$ cat config.mk
export PLATFORM = asap7
export DESIGN_NAME = template_match_seq
export DESIGN_NICKNAME = d
export VERILOG_FILES = /design/src/rtl/template_match_seq.sv
export SDC_FILE = /design/constraint.sdc
export NUM_CORES = 1
export LEC_CHECK = 0
export CAP_MARGIN = 20
export CORE_UTILIZATION = 44
export CORNER = TC
export CTS_CLUSTER_SIZE = 20
export DETAILED_ROUTE_END_ITERATION = 7
export DONT_BUFFER_PORTS = 1
export SYNTH_ARGS = -nofsm -noshare
export SYNTH_HDL_FRONTEND = slang
export SYNTH_SLANG_ARGS = --single-unit
$ cat constraint.sdc
# times in ps, capacitances in fF
create_clock -name iCLK -period 870 [get_ports iCLK]
set_input_delay 87 -clock iCLK [delete_from_list [all_inputs] [get_ports iCLK]]
set_output_delay 87 -clock iCLK [all_outputs]
set_load 2 [all_outputs]
$ cat src/rtl/template_match_seq.sv
// Sequences one GRIDxGRID template scan: per cell issue coordinates, wait LOOKUP_LAT, take one pixel
// by valid/ready, accumulate |pixel - template|; reports SAD and match flag at scan end.
module template_match_seq #(
    parameter int GRID       = 16,
    parameter int HALVING    = 4,
    parameter int LOOKUP_LAT = 2,
    parameter int SAD_W      = 18
) (
    input  logic             iCLK,
    input  logic             iRST,
    input  logic             iSTART,
    input  logic             iABORT,
    input  logic [SAD_W-1:0] iTHRESH,
    output logic [12:0]      oTX,
    output logic [12:0]      oTY,
    input  logic [9:0]       iTVAL,
    input  logic [9:0]       iPIX,
    input  logic             iPIX_VAL,
    output logic             oPIX_RDY,
    output logic             oBUSY,
    output logic             oDONE,
    output logic [SAD_W-1:0] oSAD,
    output logic             oMATCH
);
    localparam int CELLS  = GRID * GRID;
    localparam int CELL_W = $clog2(CELLS);
    localparam int GW     = $clog2(GRID);
    localparam int LAT_W  = (LOOKUP_LAT > 1) ? $clog2(LOOKUP_LAT) : 1;

    typedef enum logic [2:0] {S_IDLE, S_ISSUE, S_WAIT, S_FETCH, S_DONE} state_t;

    state_t             state_q, state_d;
    logic [CELL_W-1:0]  cell_q, cell_d;
    logic [LAT_W-1:0]   lat_q, lat_d;
    logic [SAD_W-1:0]   acc_q, acc_d;
    logic [SAD_W-1:0]   thresh_q, thresh_d;
    logic [SAD_W-1:0]   sad_q, sad_d;
    logic               match_q, match_d;
    logic [9:0]         tval_q, tval_d;
    logic [12:0]        tx_q, tx_d, ty_q, ty_d;

    logic               xfer, last_cell, lat_last;
    logic signed [10:0] diff, neg_diff;
    logic [9:0]         abs_diff;
    logic [SAD_W-1:0]   acc_sum;
    logic [CELL_W-1:0]  coord_cell;
    logic [GW-1:0]      cx;
    logic [CELL_W-GW-1:0] cy;

    assign xfer      = (state_q == S_FETCH) && iPIX_VAL;
    assign last_cell = (cell_q == CELL_W'(CELLS - 1));
    assign lat_last  = (lat_q == LAT_W'(LOOKUP_LAT - 1));
    assign diff      = $signed({1'b0, iPIX}) - $signed({1'b0, tval_q});
    assign neg_diff  = -diff;
    assign abs_diff  = diff[10] ? neg_diff[9:0] : diff[9:0];
    assign acc_sum   = acc_q + {{(SAD_W-10){1'b0}}, abs_diff};

    // Coordinates for the cell about to be issued: cell 0 on start, next cell otherwise.
    assign coord_cell = (state_q == S_IDLE) ? '0 : cell_q + CELL_W'(1);
    assign cx         = coord_cell[GW-1:0];
    assign cy         = coord_cell[CELL_W-1:GW];

    always_ff @(posedge iCLK or posedge iRST) begin
        if (iRST) begin
            state_q  <= S_IDLE;
            cell_q   <= '0;
            lat_q    <= '0;
            acc_q    <= '0;
            thresh_q <= '0;
            sad_q    <= '0;
            match_q  <= 1'b0;
            tval_q   <= '0;
            tx_q     <= '0;
            ty_q     <= '0;
        end else begin
            state_q  <= state_d;
            cell_q   <= cell_d;
            lat_q    <= lat_d;
            acc_q    <= acc_d;
            thresh_q <= thresh_d;
            sad_q    <= sad_d;
            match_q  <= match_d;
            tval_q   <= tval_d;
            tx_q     <= tx_d;
            ty_q     <= ty_d;
        end
    end

    always_comb begin
        state_d = state_q;
        case (state_q)
            S_IDLE:  if (iSTART) state_d = S_ISSUE;
            S_ISSUE: state_d = S_WAIT;
            S_WAIT:  if (lat_last) state_d = S_FETCH;
            S_FETCH: if (xfer) state_d = last_cell ? S_DONE : S_ISSUE;
            S_DONE:  state_d = S_IDLE;
            default: state_d = S_IDLE;
        endcase
        if (iABORT) state_d = S_IDLE;
    end

    always_comb begin
        cell_d   = cell_q;
        lat_d    = '0;
        acc_d    = acc_q;
        thresh_d = thresh_q;
        sad_d    = sad_q;
        match_d  = match_q;
        tval_d   = tval_q;
        tx_d     = tx_q;
        ty_d     = ty_q;
        case (state_q)
            S_IDLE: begin
                if (iSTART) begin
                    acc_d    = '0;
                    cell_d   = '0;
                    thresh_d = iTHRESH;
                    tx_d     = 13'(cx) << HALVING;
                    ty_d     = 13'(cy) << HALVING;
                end
            end
            S_WAIT: begin
                lat_d = lat_q + LAT_W'(1);
                if (lat_last) tval_d = iTVAL;
            end
            S_FETCH: begin
                if (xfer) begin
                    acc_d = acc_sum;
                    if (last_cell) begin
                        sad_d   = acc_sum;
                        match_d = (acc_sum < thresh_q);
                    end else begin
                        cell_d = cell_q + CELL_W'(1);
                        tx_d   = 13'(cx) << HALVING;
                        ty_d   = 13'(cy) << HALVING;
                    end
                end
            end
            default: ;
        endcase
        // Abort discards everything in flight, including a same-cycle pixel transfer.
        if (iABORT) begin
            acc_d    = '0;
            cell_d   = cell_q;
            thresh_d = thresh_q;
            sad_d    = sad_q;
            match_d  = match_q;
            tx_d     = tx_q;
            ty_d     = ty_q;
        end
    end

    always_comb begin
        oPIX_RDY = (state_q == S_FETCH);
        oBUSY    = (state_q != S_IDLE);
        oDONE    = (state_q == S_DONE);
        oSAD     = sad_q;
        oMATCH   = match_q;
        oTX      = tx_q;
        oTY      = ty_q;
    end
endmodule

After elaboration in Yosys (flattened, before gate mapping)
Cells that the tools add are included. Widths: inputs -> output; s select.

Bits in registers: 103. Bits of input ports: 43. Output and inout port bits: 48. Word-level logic and storage cells: 64.

$add $sub $neg: 5. Order comparisons: 1. Equal/unequal tests: 11. Multiplexer cells: 25. Bitwise gates (word level): 1. Reductions and logical operators: 11.

Operator list (count): $mux 13 (6); $mux 18 (3); $pmux 13 s2 (2); $pmux 18 s2 (1); $mux 8 (4); $add 18x10->18 (1); $lt 18x18->1 (1); $pmux 8 s2 (1); $mux 3 (5); $pmux 3 s4 (1); $sub 10x10->11 (1); $mux 10 (1); $neg 10->10 (1); $reduce_and 3->1 (3); $add 8x1->8 const B (1); $eq 8x8->1 const B (1); $eq 3x2->1 const B (2); $ne 3x3->1 const B (2); $reduce_bool 3->1 (2); $reduce_and 5->1 (1); $ne 2x2->1 const B (2); $reduce_and 4->1 (1); $eq 3x1->1 const B (1); $eq 3x3->1 const B (1); 9 further kinds (9).

Logic depth before layout (Yosys ltp)
Gate-level depths: netlist (run 1).

Depth after elaboration: 7. Gate-level depth with buffers: 19. Depth with buffers taken out: 19.

Worst setup path before layout (run 1)
OpenSTA, ideal clock, no wires.

Kind: register to register. Start: register tval_q[1]. End: register match_q (netlist: oMATCH). Library setup time: 18.8 ps. Arrival time: 665.5 ps. Required time: 851.2 ps. Slack: 185.7 ps. Cell stages (with the launch flop): 20. Path buffers: 0. Clock period less this slack: 684.3 ps. Cells stage by stage: DFFASRHQNx1 INVx1 FAx1 AO21x1 AO221x2 NAND3x2 OA21x2 AND2x2 XNOR2x2 FAx1 MAJx2 MAJx2 INVx1 AO221x1 OA222x2 OR3x1 OA211x2 AO221x1 AOI211x1 OA21x2.

Word-level cells in the longest chain between the ends: 5.

RTL lines: from (decl) (RTL line 39) `logic [9:0] tval_q, tval_d;`; from (signal assigned) (RTL line 83) `tval_q <= tval_d;`; $sub 10x10->11 * (RTL line 53) `assign diff = $signed({1'b0, iPIX}) - $signed({1'b0, tval_q});`; $neg 10->10 (RTL line 54) `assign neg_diff = -diff;`; $mux 10 * (RTL line 55) `assign abs_diff = diff[10] ? neg_diff[9:0] : diff[9:0];`; $add 18x10->18 * (RTL line 56) `assign acc_sum = acc_q + {{(SAD_W-10){1'b0}}, abs_diff};`; $lt 18x18->1 * (RTL line 131) `match_d = (acc_sum < thresh_q);`; to (signal assigned) (RTL line 82) `match_q <= match_d;`; to (decl) (RTL line 38) `logic match_q, match_d;`.

Every way passes the cells marked *; elsewhere a longest branch is shown, timed or not. A chain may end at the register's enable or synchronous reset.

Worst setup path in the final report (run 1)
Same ends and word-level chain as after synthesis.

==> metrics.txt, run 1 <==
# TYPE chip_impl_metric gauge
chip_impl_info{name="grt_setup_unrepaired",value="no"} 1
chip_impl_metric{name="top_level_port_count",unit=""} 91
chip_impl_info{name="synth_comb_area_leader",value="compound AO/OA/AOI/OAI gates"} 1
chip_impl_metric{name="power_frac_comb",unit=""} 0.668
chip_impl_metric{name="synthToLayoutAreaGrowth",unit="%"} 6.92
chip_impl_metric{name="p_leak",unit="nW"} 66.2
chip_impl_info{name="path_cells",value="INVx1 -> FAx1 -> AO21x1 -> AO221x2 -> NAND3x2 -> OA21x2 -> AND2x2 -> XNOR2x2 -> FAx1 -> MAJx2 -> MAJx2 -> INVx1 -> AO221x1 -> OA222x2 -> OR3x1 -> OA211x2 -> AO221x1 -> AOI211x1 -> OA21x2"} 1
chip_impl_metric{name="detail_route.drc_violations",unit=""} 0
chip_impl_metric{name="grt_start_max_net_pins",unit=""} 48
chip_impl_metric{name="setup-tns-final",unit="ps"} 0
chip_impl_metric{name="antenna-diode-count",unit=""} 0
chip_impl_metric{name="syn_area_per_cell",unit="sq um"} 0.136
chip_impl_metric{name="dp_cells",unit=""} 840
chip_impl_metric{name="relSlewSlack",unit=""} 0.423
chip_impl_metric{name="dr_total_vias",unit=""} 5988
chip_impl_metric{name="timing.reg2reg.worst_path_depth",unit=""} 19
chip_impl_metric{name="worstPathArrival",unit="ps"} 769
chip_impl_metric{name="layout.nets",unit=""} 790
chip_impl_metric{name="grt_first_pass_wirelength",unit="um"} 2820
chip_impl_metric{name="synthXorXnorAreaFrac",unit=""} 0.111
chip_impl_metric{name="timing_hold_violations_final",unit=""} 0
chip_impl_metric{name="io_buffer_count",unit=""} 0
chip_impl_metric{name="power.switching",unit="W"} 0.000316
chip_impl_metric{name="final-instance-count-excl-fill",unit=""} 855
chip_impl_info{name="layout_common_cells",value="DFFASRHQNx1, TIEHIx1, INVx1, NAND2x1, OA21x2"} 1
chip_impl_metric{name="route.final.wire_length",unit="um"} 1780
chip_impl_metric{name="clock-sinks",unit=""} 85
chip_impl_metric{name="swShare",unit=""} 0.448
chip_impl_metric{name="first_global_vias",unit=""} 5568
chip_impl_metric{name="post_cts.repair.setup_buffers",unit=""} 0
chip_impl_metric{name="rows",unit=""} 53
chip_impl_info{name="critical_path.reg2reg.endpoint",value="oMATCH"} 1
chip_impl_metric{name="drt_iter0_drc",unit=""} 127
chip_impl_metric{name="drtAntennaViolNets",unit=""} 0
chip_impl_info{name="ys_dominant_reg_cell",value="DFFASRHQNx1"} 1
chip_impl_metric{name="yosys_register_bits",unit=""} 85
chip_impl_metric{name="cts-htree-levels",unit=""} 3
chip_impl_metric{name="start_util",unit=""} 0.445
chip_impl_metric{name="power_report.internal_total",unit="W"} 0.000390
chip_impl_metric{name="async_reset_ff_frac",unit=""} 1.00
chip_impl_metric{name="yosys_warnings",unit=""} 1
chip_impl_metric{name="synth_compound_area_frac",unit=""} 0.232
chip_impl_metric{name="cp_max_fo",unit=""} 8
chip_impl_metric{name="finalSetupViolations",unit=""} 0
chip_impl_metric{name="cp_num_buf_inv",unit=""} 2
chip_impl_metric{name="whs",unit="ps"} 10.6
chip_impl_metric{name="syn_area",unit="sq um"} 91.9
chip_impl_info{name="worst_setup_path_start_kind",value="flop"} 1
chip_impl_metric{name="post_synth_and_or_nand_nor_area_fraction",unit=""} 0.212
chip_impl_metric{name="total_power",unit="W"} 0.000706
chip_impl_info{name="cts_root_buf",value="BUFx4"} 1
chip_impl_metric{name="avgViaCountPerCell",unit=""} 7.00
chip_impl_metric{name="clock_power_share",unit=""} 0.102
chip_impl_metric{name="clock.fmax",unit="MHz"} 1390
chip_impl_metric{name="maxSlewViolCount",unit=""} 0
chip_impl_metric{name="clock_skew",unit="ps"} 5.85
chip_impl_metric{name="cts-root-to-sink-buffers",unit=""} 2
chip_impl_metric{name="maximum_vdd_drop",unit="V"} 0.00227
chip_impl_metric{name="proportion_of_power_drawn_by_flip_flops_and_latches",unit=""} 0.230
chip_impl_metric{name="critPathMaxStageDelay",unit="ps"} 85
chip_impl_info{name="critical_path.reg2reg.startpoint",value="tval_q[1]"} 1
chip_impl_metric{name="period_minus_slack",unit="ps"} 719
chip_impl_metric{name="clkSlewWorstSetupHoldPaths",unit="ps"} 31
chip_impl_metric{name="period_share",unit=""} 0.827
chip_impl_metric{name="detailed_place_hpwl",unit="um"} 1370
chip_impl_metric{name="postSynthCellCount",unit=""} 675
chip_impl_metric{name="cts-hold-fix-buffers",unit=""} 0
chip_impl_metric{name="placed_cell_area",unit="sq um"} 96.2
chip_impl_metric{name="power-per-cell-area",unit="nW/um^2"} 7190
chip_impl_metric{name="dr.pass1.iters",unit=""} 4
chip_impl_metric{name="height_of_the_die",unit="um"} 16.4
chip_impl_info{name="timing.critical_path.to_type",value="flop"} 1
chip_impl_info{name="cpLargestDelayFamily",value="compound AO/OA/AOI/OAI gates"} 1
chip_impl_metric{name="place_congestion",unit=""} 0.535
chip_impl_metric{name="cts_buffers",unit=""} 9
chip_impl_metric{name="clk_latency",unit="ps"} 67
chip_impl_metric{name="final_cell_area",unit="sq um"} 98.2
chip_impl_info{name="result_of_the_run",value="finished, final reports clean"} 1
chip_impl_metric{name="chipWidth",unit="um"} 16.4
chip_impl_metric{name="maxCapViolations",unit=""} 0
chip_impl_metric{name="final_layout_size_suffix_gt1_frac",unit=""} 0.298
chip_impl_info{name="worst_path_max_delay_cell",value="FAx1"} 1
chip_impl_metric{name="required_time_worst_endpoint",unit="ps"} 919
chip_impl_metric{name="wl_per_cell",unit="um"} 2.08
chip_impl_info{name="hold_path.class",value="input pin to asynchronous set/reset pin"} 1
chip_impl_metric{name="post_synthesis_adder_cell_area_fraction",unit=""} 0.0230
chip_impl_info{name="tritoncts_clock_tree",value="built"} 1
chip_impl_metric{name="ys_seq_area_frac",unit=""} 0.351
chip_impl_metric{name="setup.reg_to_reg.worst_slack",unit="ps"} 151
chip_impl_metric{name="die_area",unit="sq um"} 271
chip_impl_metric{name="grt_use_total",unit=""} 0.0814
chip_impl_metric{name="overflow",unit=""} 0
chip_impl_metric{name="synth.lib_cells_used.distinct",unit=""} 50
chip_impl_metric{name="core_area",unit="sq um"} 206
chip_impl_metric{name="postCtsResizedCells",unit=""} 0
chip_impl_info{name="critPathKind",value="flop to flop"} 1
chip_impl_metric{name="tightestPinTransition",unit="ps"} 185
-- logic make-up (layout without fill, tap and decap cells) --
kind of cell,after synthesis,after routing
AOI/OAI and AO/OA,186,186
and+or+nand+nor,211,211
DFF,85,85
adders and majority gates,15,15
xor gates and xnor gates,63,63
buffers and inverters,113,86
other,2,103
-- power groups by stage --
stage	registers [W]	logic, W	clock network [W]
6_report	0.000162	0.000471	0.0000722
4_1_cts	0.000163	0.000472	0.0000738
3_5_place_dp	0.000166	0.000471	0
2_1_floorplan	0.000154	0.000444	0
3_3_place_gp	0.000165	0.000467	0
5_1_grt	0.000165	0.000494	0.0000775
-- how the worst max path moves through the flow --
| stage | startpoint | endpoint | slack, ps | cells after the start |
|---|---|---|---|---|
| after floorplan | tval_q[1] | oMATCH | 186 | 19 |
| after global placement | tval_q[1] | oMATCH | 165 | 19 |
| after global routing | tval_q[1] | oMATCH | 126 | 19 |
| after detailed placement | tval_q[1] | oMATCH | 155 | 19 |
| after CTS | tval_q[1] | oMATCH | 147 | 19 |
| final | tval_q[1] | oMATCH | 151 | 19 |
-- worst register-to-register path, stage delays in order, from the launching register on --
cell and delay (ps):
DFFASRHQNx1 83, INVx1 27, FAx1 38, AO21x1 34, AO221x2 44, NAND3x2 28
OA21x2 35, AND2x2 22, XNOR2x2 36, FAx1 85, MAJx2 46, MAJx2 23
INVx1 9, AO221x1 30, OA222x2 30, OR3x1 26, OA211x2 35, AO221x1 32
AOI211x1 16, OA21x2 24
-- layer usage --
layer  GRT usage  vias to the layer above  routed length [um]
M6             0                        0                   0
M7             0                        -                   0
M5        0.0275                        0                  78
M1             -                     2300                   -
M4        0.0266                       56                 138
M3         0.165                      251                 881
M2         0.180                     3381                 682
-- registers in the layout, indices dropped and copies added (netlist names) --
register and count:
state_q 3, cell_q 8, oTX 4, acc_q 18, oMATCH 1, oTY 4
lat_last 1, thresh_q 18, tval_q 10, oSAD 18
-- cell type report --
| class | count | area, sq um |
|---|---|---|
| Clock buffer | 10 | 1.12 |
| Clock inverter | 5 | 0.933 |
| Fill cell | 1103 | 108 |
| Inverter | 69 | 3.05 |
| Multi-Input combinational cell | 475 | 53.1 |
| Sequential cell | 85 | 32.2 |
| Tap cell | 106 | 3.09 |
| Tie cell | 103 | 4.51 |
| Timing Repair Buffer | 2 | 0.175 |
-- metrics by stage --
step	util	worst slack (ps)
after global placement	0.466	165
after global routing	0.476	126
after detailed placement	0.466	155
final	0.476	151
after CTS	0.476	147
after floorplan	-	186
-- cell usage after synthesis, types with 2 or more instances --
cell type | number | area [sq um]
OAI22x1 | 4 | 0.583
OA21x2 | 53 | 5.41
AO22x1 | 6 | 0.787
NAND2x1 | 59 | 5.16
OAI21x1 | 23 | 2.68
OR5x1 | 2 | 0.233
AOI211x1 | 8 | 1.40
XNOR2x2 | 32 | 5.13
BUFx6f | 2 | 0.292
INVx1 | 69 | 3.02
AO221x1 | 7 | 1.02
XOR2x1 | 2 | 0.350
OR4x1 | 7 | 0.714
AND3x1 | 13 | 1.14
OA22x2 | 3 | 0.437
XNOR2x1 | 7 | 1.22
BUFx2 | 40 | 2.92
AO21x1 | 49 | 4.29
OA211x2 | 13 | 1.52
AND4x1 | 11 | 1.12
OR3x1 | 27 | 2.36
DFFASRHQNx1 | 85 | 32.2
AO211x2 | 2 | 0.467
AO221x2 | 2 | 0.321
AOI221x1 | 2 | 0.408
NOR2x1 | 29 | 2.54
XOR2x2 | 22 | 3.53
AO32x1 | 4 | 0.467
AOI21x1 | 3 | 0.350
MAJx2 | 13 | 1.71
FAx1 | 2 | 0.408
NOR3x1 | 4 | 0.642
OR2x2 | 22 | 1.92
AND2x2 | 32 | 2.80
(Power assumes the default switching activity.)
==> run 2: changes to the inputs <==
--- a/config.mk
+++ b/config.mk
@@ -5,6 +5,7 @@
 export SDC_FILE = /design/constraint.sdc
 export NUM_CORES = 1
 export LEC_CHECK = 0
+export ABC_AREA = 1
 export CAP_MARGIN = 20
 export CORE_UTILIZATION = 44
 export CORNER = TC
==> constraint.sdc (replaced) <==
# times in ps, capacitances in fF
create_clock -name iCLK -period 703 [get_ports iCLK]
set_input_delay 70.3 -clock iCLK [delete_from_list [all_inputs] [get_ports iCLK]]
set_output_delay 70.3 -clock iCLK [all_outputs]
set_load 2 [all_outputs]
==> metrics.txt, run 2 <==
# TYPE chip_impl_metric gauge
chip_impl_metric{name="postCtsResizedCells",unit=""} 0
chip_impl_metric{name="power-per-cell-area",unit="nW/um^2"} 9370
chip_impl_metric{name="relSlewSlack",unit=""} 0.450
chip_impl_info{name="cts_root_buf",value="BUFx4"} 1
chip_impl_info{name="result_of_the_run",value="finished, final reports clean"} 1
chip_impl_metric{name="syn_area",unit="sq um"} 102
chip_impl_metric{name="synthToLayoutAreaGrowth",unit="%"} 8.89
chip_impl_metric{name="synth_compound_area_frac",unit=""} 0.267
chip_impl_metric{name="cts-htree-levels",unit=""} 3
chip_impl_metric{name="p_leak",unit="nW"} 73.2
chip_impl_metric{name="dr_wl_m4",unit="um"} 119
chip_impl_metric{name="yosys_warnings",unit=""} 1
chip_impl_info{name="synth_comb_area_leader",value="compound AO/OA/AOI/OAI gates"} 1
chip_impl_metric{name="detail_route.drc_violations",unit=""} 0
chip_impl_metric{name="synthXorXnorAreaFrac",unit=""} 0.0709
chip_impl_metric{name="period_minus_slack",unit="ps"} 659
chip_impl_metric{name="final_layout_size_suffix_gt1_frac",unit=""} 0.163
chip_impl_metric{name="route.final.wire_length",unit="um"} 1910
chip_impl_metric{name="maxCapViolations",unit=""} 0
chip_impl_metric{name="top_level_port_count",unit=""} 91
chip_impl_metric{name="place_congestion",unit=""} 0.553
chip_impl_metric{name="period_share",unit=""} 0.937
chip_impl_metric{name="overflow",unit=""} 0
chip_impl_metric{name="tightestPinTransition",unit="ps"} 176
chip_impl_metric{name="post_synthesis_adder_cell_area_fraction",unit=""} 0.00913
chip_impl_metric{name="postSynthCellCount",unit=""} 803
chip_impl_info{name="timing.critical_path.to_type",value="flop"} 1
chip_impl_metric{name="power_report.internal_total",unit="W"} 0.000468
chip_impl_metric{name="final_util",unit=""} 0.485
chip_impl_metric{name="synthDominantCellAreaShare",unit=""} 0.315
chip_impl_metric{name="drt_iter0_drc",unit=""} 125
chip_impl_metric{name="chipWidth",unit="um"} 17.2
chip_impl_info{name="synthMostInstantiatedCell",value="INVx1"} 1
chip_impl_metric{name="power.switching",unit="W"} 0.000575
chip_impl_metric{name="synth.lib_cells_used.distinct",unit=""} 34
chip_impl_metric{name="clkSlewWorstSetupHoldPaths",unit="ps"} 29
chip_impl_metric{name="required_time_worst_endpoint",unit="ps"} 752
chip_impl_metric{name="power_frac_comb",unit=""} 0.741
chip_impl_info{name="tritoncts_clock_tree",value="built"} 1
chip_impl_metric{name="m3_length",unit="um"} 906
chip_impl_metric{name="final_cell_area",unit="sq um"} 111
chip_impl_metric{name="start_util",unit=""} 0.446
chip_impl_info{name="library_cell_occupying_the_most_area_in_the_post_synthesis_netlist",value="DFFASRHQNx1"} 1
chip_impl_metric{name="height_of_the_die",unit="um"} 17.2
chip_impl_info{name="synth.top_cells.by_area",value="DFFASRHQNx1, OAI21x1, AOI21x1"} 1
chip_impl_metric{name="whs",unit="ps"} 4.14
chip_impl_metric{name="grt_start_max_net_pins",unit=""} 51
chip_impl_info{name="ys_dominant_reg_cell",value="DFFASRHQNx1"} 1
chip_impl_metric{name="avgViaCountPerCell",unit=""} 6.63
chip_impl_metric{name="dp_worst_setup_slack",unit="ps"} 27.3
chip_impl_metric{name="first_global_vias",unit=""} 6196
chip_impl_metric{name="finalSetupViolations",unit=""} 0
chip_impl_metric{name="syn_area_per_cell",unit="sq um"} 0.127
chip_impl_metric{name="clk_latency",unit="ps"} 67
chip_impl_info{name="grt_setup_unrepaired",value="no"} 1
chip_impl_info{name="most_common_library_cell_in_the_layout_ignoring_fill_and_taps",value="INVx1"} 1
chip_impl_metric{name="grt_first_pass_wirelength",unit="um"} 3080
chip_impl_metric{name="layout_setup_ws",unit="ps"} 44.1
chip_impl_metric{name="yosys_register_bits",unit=""} 85
chip_impl_metric{name="wl_per_cell",unit="um"} 1.86
chip_impl_metric{name="clock.fmax",unit="MHz"} 1520
chip_impl_metric{name="rows",unit=""} 56
chip_impl_metric{name="detailed_place_hpwl",unit="um"} 1550
chip_impl_info{name="worst_setup_path_start_kind",value="flop"} 1
chip_impl_metric{name="clock-sinks",unit=""} 85
chip_impl_metric{name="proportion_of_power_drawn_by_flip_flops_and_latches",unit=""} 0.174
chip_impl_metric{name="dr.pass1.iters",unit=""} 3
chip_impl_metric{name="swShare",unit=""} 0.552
chip_impl_metric{name="route.layer.m2.wl",unit="um"} 823
chip_impl_metric{name="worstPathArrival",unit="ps"} 708
chip_impl_info{name="hold_path.class",value="input pin to flop"} 1
chip_impl_metric{name="maximum_vdd_drop",unit="V"} 0.00252
chip_impl_metric{name="core_area",unit="sq um"} 229
chip_impl_metric{name="clock_power_share",unit=""} 0.085
chip_impl_metric{name="async_reset_ff_frac",unit=""} 1.00
chip_impl_metric{name="layout.nets",unit=""} 954
chip_impl_metric{name="cts-root-to-sink-buffers",unit=""} 2
chip_impl_metric{name="die_area",unit="sq um"} 297
chip_impl_metric{name="drtAntennaViolNets",unit=""} 0
chip_impl_info{name="critPathKind",value="flop to flop"} 1
chip_impl_metric{name="cts_buffers",unit=""} 9
chip_impl_metric{name="clock_skew",unit="ps"} 6.40
chip_impl_metric{name="setup-tns-final",unit="ps"} 0
chip_impl_metric{name="placed_cell_area",unit="sq um"} 108
chip_impl_info{name="synth.top_cells.by_count",value="INVx1, NOR2x1, DFFASRHQNx1"} 1
chip_impl_metric{name="cp_max_fo",unit=""} 8
chip_impl_metric{name="dr_total_vias",unit=""} 6793
chip_impl_metric{name="antenna-diode-count",unit=""} 0
chip_impl_metric{name="post_synth_and_or_nand_nor_area_fraction",unit=""} 0.255
chip_impl_info{name="layout_common_cells",value="INVx1, NOR2x1, DFFASRHQNx1, TIEHIx1, OAI21x1"} 1
chip_impl_metric{name="grt_use_total",unit=""} 0.0788
chip_impl_metric{name="timing_hold_violations_final",unit=""} 0
chip_impl_metric{name="maxSlewViolCount",unit=""} 0
chip_impl_metric{name="io_buffer_count",unit=""} 0
chip_impl_metric{name="ys_seq_area_frac",unit=""} 0.315
==> run 2: changes by cell type in the layout (fill, tap and decap cells not counted), sizes merged, moves of 26 or more <==
cell / previous run / this run
NOR2: 30 / 98
OAI21: 23 / 78
BUF: 12 / 38
AOI21: 3 / 70
OR3: 27 / 0
INV: 72 / 131
XNOR2: 39 / 9
OA21: 53 / 19
==> run 2: cell families after synthesis <==
| kind of cell | Yosys count |
|---|---|
| xor gates and xnor gates | 45 |
| buffers and inverters | 161 |
| adders and majority gates | 6 |
| AOI/OAI and AO/OA | 247 |
| other | 2 |
| DFF | 85 |
| and+or+nand+nor | 257 |
==> run 2: timing repair <==
action / 4_1_cts / 5_1_grt
setup buffers: 0 / 8
hold endpoints to repair: 2 / 17
hold buffers: 2 / 15
endpoints found under the setup margin: 0 / 1
==> run 2: path summary, 6_finish.rpt <==
| check | start | end | slack, ps | cells after the start |
|---|---|---|---|---|
| max | tval_q[0] | oMATCH | 44 | 23 |
| min | iTHRESH[8] | thresh_q[8] | 4 | 1 |
| max reg2reg | tval_q[0] | oMATCH | 44 | 23 |
| min reg2reg | cell_q[7] | cell_q[7] | 55 | 1 |
| max in group asynchronous | iRST | thresh_q[5] | 550 | 3 |
| min in group asynchronous | iRST | oTX[7] | 19 | 2 |
==> run 2: final cells by class <==
cell class / instances / area, sq um
multi-input cells: 555 / 61.6
flip-flops and latches: 85 / 32.2
clock inverters: 5 / 0.729
fillers: 1311 / 118
clock buffers: 10 / 1.12
repair buffers: 28 / 2.20
well taps: 112 / 3.27
tie cells: 103 / 4.51
inverters: 127 / 5.69
==> run 2: critical path: stages (launching register included) <==
cell	delay (ps)
DFFASRHQNx1	73
OR2x2	34
INVx1	14
FAx1	23
BUFx3	34
NAND3x1	29
NAND3x1	15
NAND2x1	34
NOR2x1	21
AOI21x1	50
NAND3x1	26
AOI21x1	38
NOR2x2	29
NAND2x2	22
NOR3x1	27
OAI21x1	45
NOR2x2	23
INVx2	16
AOI21x1	13
NOR2x1	15
NOR2x1	12
NAND2x1	16
AOI21x1	12
OAI21x1	13
==> run 2: through the flow <==
stage | cells | power, W
after detailed placement | 985 | 0.000949
after floorplan | 904 | 0.000886
after global routing | 1025 | 0.00109
final | 1025 | 0.00104
after CTS | 1002 | 0.00104
after global placement | 985 | 0.000946
==> run 2: power by group through the flow <==
stage	combinational, W	sequential, W	clock (W)
floorplan	0.000707	0.000179	0
global placement	0.000761	0.000185	0
detailed placement	0.000763	0.000186	0
CTS	0.000764	0.000182	0.0000907
global route	0.000815	0.000185	0.0000949
finish	0.000772	0.000182	0.0000886
==> run 2: metal layers <==
metal	up-vias	part of all wire	global-route usage
M4	56	0.062	0.0227
M1	2713	-	-
M3	259	0.47	0.152
M6	0	0	0
M5	0	0.031	0.0210
M7	-	0	0
M2	3765	0.43	0.191
==> run 3: changes to the inputs <==
--- a/config.mk
+++ b/config.mk
@@ -12,6 +12,7 @@
 export CTS_CLUSTER_SIZE = 20
 export DETAILED_ROUTE_END_ITERATION = 7
 export DONT_BUFFER_PORTS = 1
+export GPL_TIMING_DRIVEN = 0
 export SYNTH_ARGS = -nofsm -noshare
 export SYNTH_HDL_FRONTEND = slang
 export SYNTH_SLANG_ARGS = --single-unit
==> metrics.txt, run 3 (synthesized netlist as in run 2, its figures left out) <==
# TYPE chip_impl_metric gauge
chip_impl_info{name="most_common_library_cell_in_the_layout_ignoring_fill_and_taps",value="INVx1"} 1
chip_impl_metric{name="grt_use_total",unit=""} 0.0810
chip_impl_metric{name="grt_start_max_net_pins",unit=""} 31
chip_impl_metric{name="p_leak",unit="nW"} 81.2
chip_impl_metric{name="detailed_place_hpwl",unit="um"} 1610
chip_impl_metric{name="detail_route.drc_violations",unit=""} 0
chip_impl_metric{name="wl_per_cell",unit="um"} 1.83
chip_impl_metric{name="chipWidth",unit="um"} 17.2
chip_impl_info{name="critical_path.reg2reg.startpoint",value="tval_q[0]"} 1
chip_impl_metric{name="setup-tns-final",unit="ps"} 0
chip_impl_metric{name="total_power",unit="W"} 0.00107
chip_impl_metric{name="relSlewSlack",unit=""} 0.676
chip_impl_metric{name="final_util",unit=""} 0.507
chip_impl_info{name="layout_common_cells",value="INVx1, NOR2x1, DFFASRHQNx1, TIEHIx1, OAI21x1"} 1
chip_impl_info{name="path_cells",value="OR2x2 -> INVx1 -> FAx1 -> BUFx2 -> INVx1 -> NOR3x1 -> NOR2x2 -> OAI21x1 -> NAND3x2 -> BUFx6f -> OAI21x1 -> AOI21x1 -> NOR2x2 -> NAND2x2 -> NOR3x1 -> OAI21x1 -> BUFx3 -> NAND3x1 -> NAND2x1 -> NOR2x1 -> AOI21x1 -> AOI21x1 -> OAI21x1"} 1
chip_impl_metric{name="synthToLayoutAreaGrowth",unit="%"} 13.9
chip_impl_metric{name="avgViaCountPerCell",unit=""} 6.54
chip_impl_metric{name="cts-root-to-sink-buffers",unit=""} 2
chip_impl_metric{name="rows",unit=""} 56
chip_impl_metric{name="cp_max_fo",unit=""} 8
chip_impl_metric{name="drt_iter0_drc",unit=""} 96
chip_impl_metric{name="cts-htree-levels",unit=""} 3
chip_impl_info{name="most_frequent_cell_on_the_critical_path",value="OAI21x1"} 1
chip_impl_metric{name="antenna-diode-count",unit=""} 0
chip_impl_metric{name="worst-path-stages",unit=""} 23
chip_impl_metric{name="die_area",unit="sq um"} 297
chip_impl_info{name="cpLargestDelayFamily",value="simple AND/OR/NAND/NOR gates"} 1
chip_impl_metric{name="clock_skew",unit="ps"} 6.24
chip_impl_metric{name="critPathMaxStageDelay",unit="ps"} 71
chip_impl_metric{name="drtAntennaViolNets",unit=""} 0
chip_impl_metric{name="required_time_worst_endpoint",unit="ps"} 753
chip_impl_metric{name="hold_path_depth",unit=""} 1
chip_impl_metric{name="start_util",unit=""} 0.446
chip_impl_metric{name="io_buffer_count",unit=""} 0
chip_impl_metric{name="cp_num_buf_inv",unit=""} 5
chip_impl_info{name="cts_root_buf",value="BUFx4"} 1
chip_impl_metric{name="maximum_vdd_drop",unit="V"} 0.00256
chip_impl_metric{name="final-instance-count-excl-fill",unit=""} 1077
chip_impl_metric{name="place_congestion",unit=""} 0.565
chip_impl_info{name="tritoncts_clock_tree",value="built"} 1
chip_impl_info{name="first_element_of_the_critical_path",value="tval_q[0]"} 1
chip_impl_info{name="critical_path.reg2reg.endpoint",value="oMATCH"} 1
chip_impl_metric{name="power-per-cell-area",unit="nW/um^2"} 9150
chip_impl_metric{name="overflow",unit=""} 0
chip_impl_info{name="critPathKind",value="flop to flop"} 1
chip_impl_info{name="timing.critical_path.to_type",value="flop"} 1
chip_impl_metric{name="clkSlewWorstSetupHoldPaths",unit="ps"} 30
chip_impl_metric{name="route.final.wire_length",unit="um"} 1970
chip_impl_metric{name="tightestPinTransition",unit="ps"} 104
chip_impl_metric{name="maxSlewViolCount",unit=""} 0
chip_impl_metric{name="top_level_port_count",unit=""} 91
chip_impl_info{name="crit_path_end",value="oMATCH"} 1
chip_impl_metric{name="final_layout_size_suffix_gt1_frac",unit=""} 0.209
chip_impl_metric{name="clk_latency",unit="ps"} 69
chip_impl_info{name="worst_path_max_delay_cell",value="DFFASRHQNx1"} 1
chip_impl_metric{name="clock.fmax",unit="MHz"} 1480
chip_impl_metric{name="cts_buffers",unit=""} 9
chip_impl_metric{name="maxCapViolations",unit=""} 0
chip_impl_metric{name="dr.pass1.iters",unit=""} 3
chip_impl_metric{name="height_of_the_die",unit="um"} 17.2
chip_impl_info{name="hold_path.class",value="input pin to flop"} 1
chip_impl_metric{name="grt_first_pass_wirelength",unit="um"} 3130
chip_impl_metric{name="timing.reg2reg.worst_path_depth",unit=""} 23
chip_impl_metric{name="period_share",unit=""} 0.959
chip_impl_metric{name="layout.nets",unit=""} 1005
chip_impl_metric{name="worstPathArrival",unit="ps"} 724
chip_impl_metric{name="core_area",unit="sq um"} 229
chip_impl_metric{name="whs",unit="ps"} 5.49
chip_impl_metric{name="dp_cells",unit=""} 1018
chip_impl_metric{name="period_minus_slack",unit="ps"} 674
chip_impl_info{name="worst_setup_path_start_kind",value="flop"} 1
chip_impl_metric{name="clock-sinks",unit=""} 85
chip_impl_info{name="result_of_the_run",value="finished, final reports clean"} 1
chip_impl_metric{name="finalSetupViolations",unit=""} 0
chip_impl_metric{name="timing_hold_violations_final",unit=""} 0
chip_impl_metric{name="setup.reg_to_reg.worst_slack",unit="ps"} 29
chip_impl_metric{name="first_global_vias",unit=""} 6259
chip_impl_metric{name="dr_total_vias",unit=""} 7040
run 3: worst reg2reg max path: stages, from the launching register on:
cell	delay [ps]
DFFASRHQNx1	71
OR2x2	34
INVx1	15
FAx1	17
BUFx2	38
INVx1	28
NOR3x1	33
NOR2x2	33
OAI21x1	31
NAND3x2	37
BUFx6f	26
OAI21x1	15
AOI21x1	28
NOR2x2	24
NAND2x2	22
NOR3x1	29
OAI21x1	49
BUFx3	32
NAND3x1	15
NAND2x1	17
NOR2x1	18
AOI21x1	16
AOI21x1	15
OAI21x1	15
run 3: area by class of cell:
class	instances	area, sq um
tie cells	103	4.51
fillers	1315	113
clock buffers	10	1.09
multi-input cells	555	61.7
inverters	127	5.69
plain buffers	34	2.68
clock inverters	6	1.05
well taps	112	3.27
repair buffers	45	4.17
flip-flops and latches	85	32.2
run 3: how the worst min path moves through the flow:
stage                          start  slack, ps     endpoint
after floorplan               oTY[4]         55       oTY[4]
after global placement        oTY[4]         56       oTY[4]
after detailed placement   cell_q[7]         57    cell_q[7]
after CTS                 iTHRESH[2]       0.06  thresh_q[2]
after global routing      iTHRESH[8]        0.4  thresh_q[8]
final                     iTHRESH[8]          5  thresh_q[8]
run 3: power by group:
part,internal (W),switching (W),leakage [nW]
registers,0.000143,0.0000355,13.5
clock network,0.0000336,0.0000592,2.11
logic,0.000307,0.000486,65.6
total,0.000484,0.000581,81.2
run 3: metal layers:
layer,GRT usage,wire length [um]
M4,0.0221,137
M7,0,0
M3,0.151,923
M5,0.0211,57
M2,0.204,855
M6,0,0
run 3: per-stage QoR:
step | area, sq um | worst slack [ps]
floorplan | 107 | 75.6
global placement | 110 | 17.5
detailed placement | 111 | 13.6
CTS | 113 | 13.4
global route | 116 | -1.56
finish | 116 | 29.0
run 3: what timing repair did:
item                                    CTS  global route
endpoints found under the setup margin    0             1
resized for setup                         0             1
endpoints found under the hold margin    17            19
hold buffers                              9            19
setup buffers                             0            15
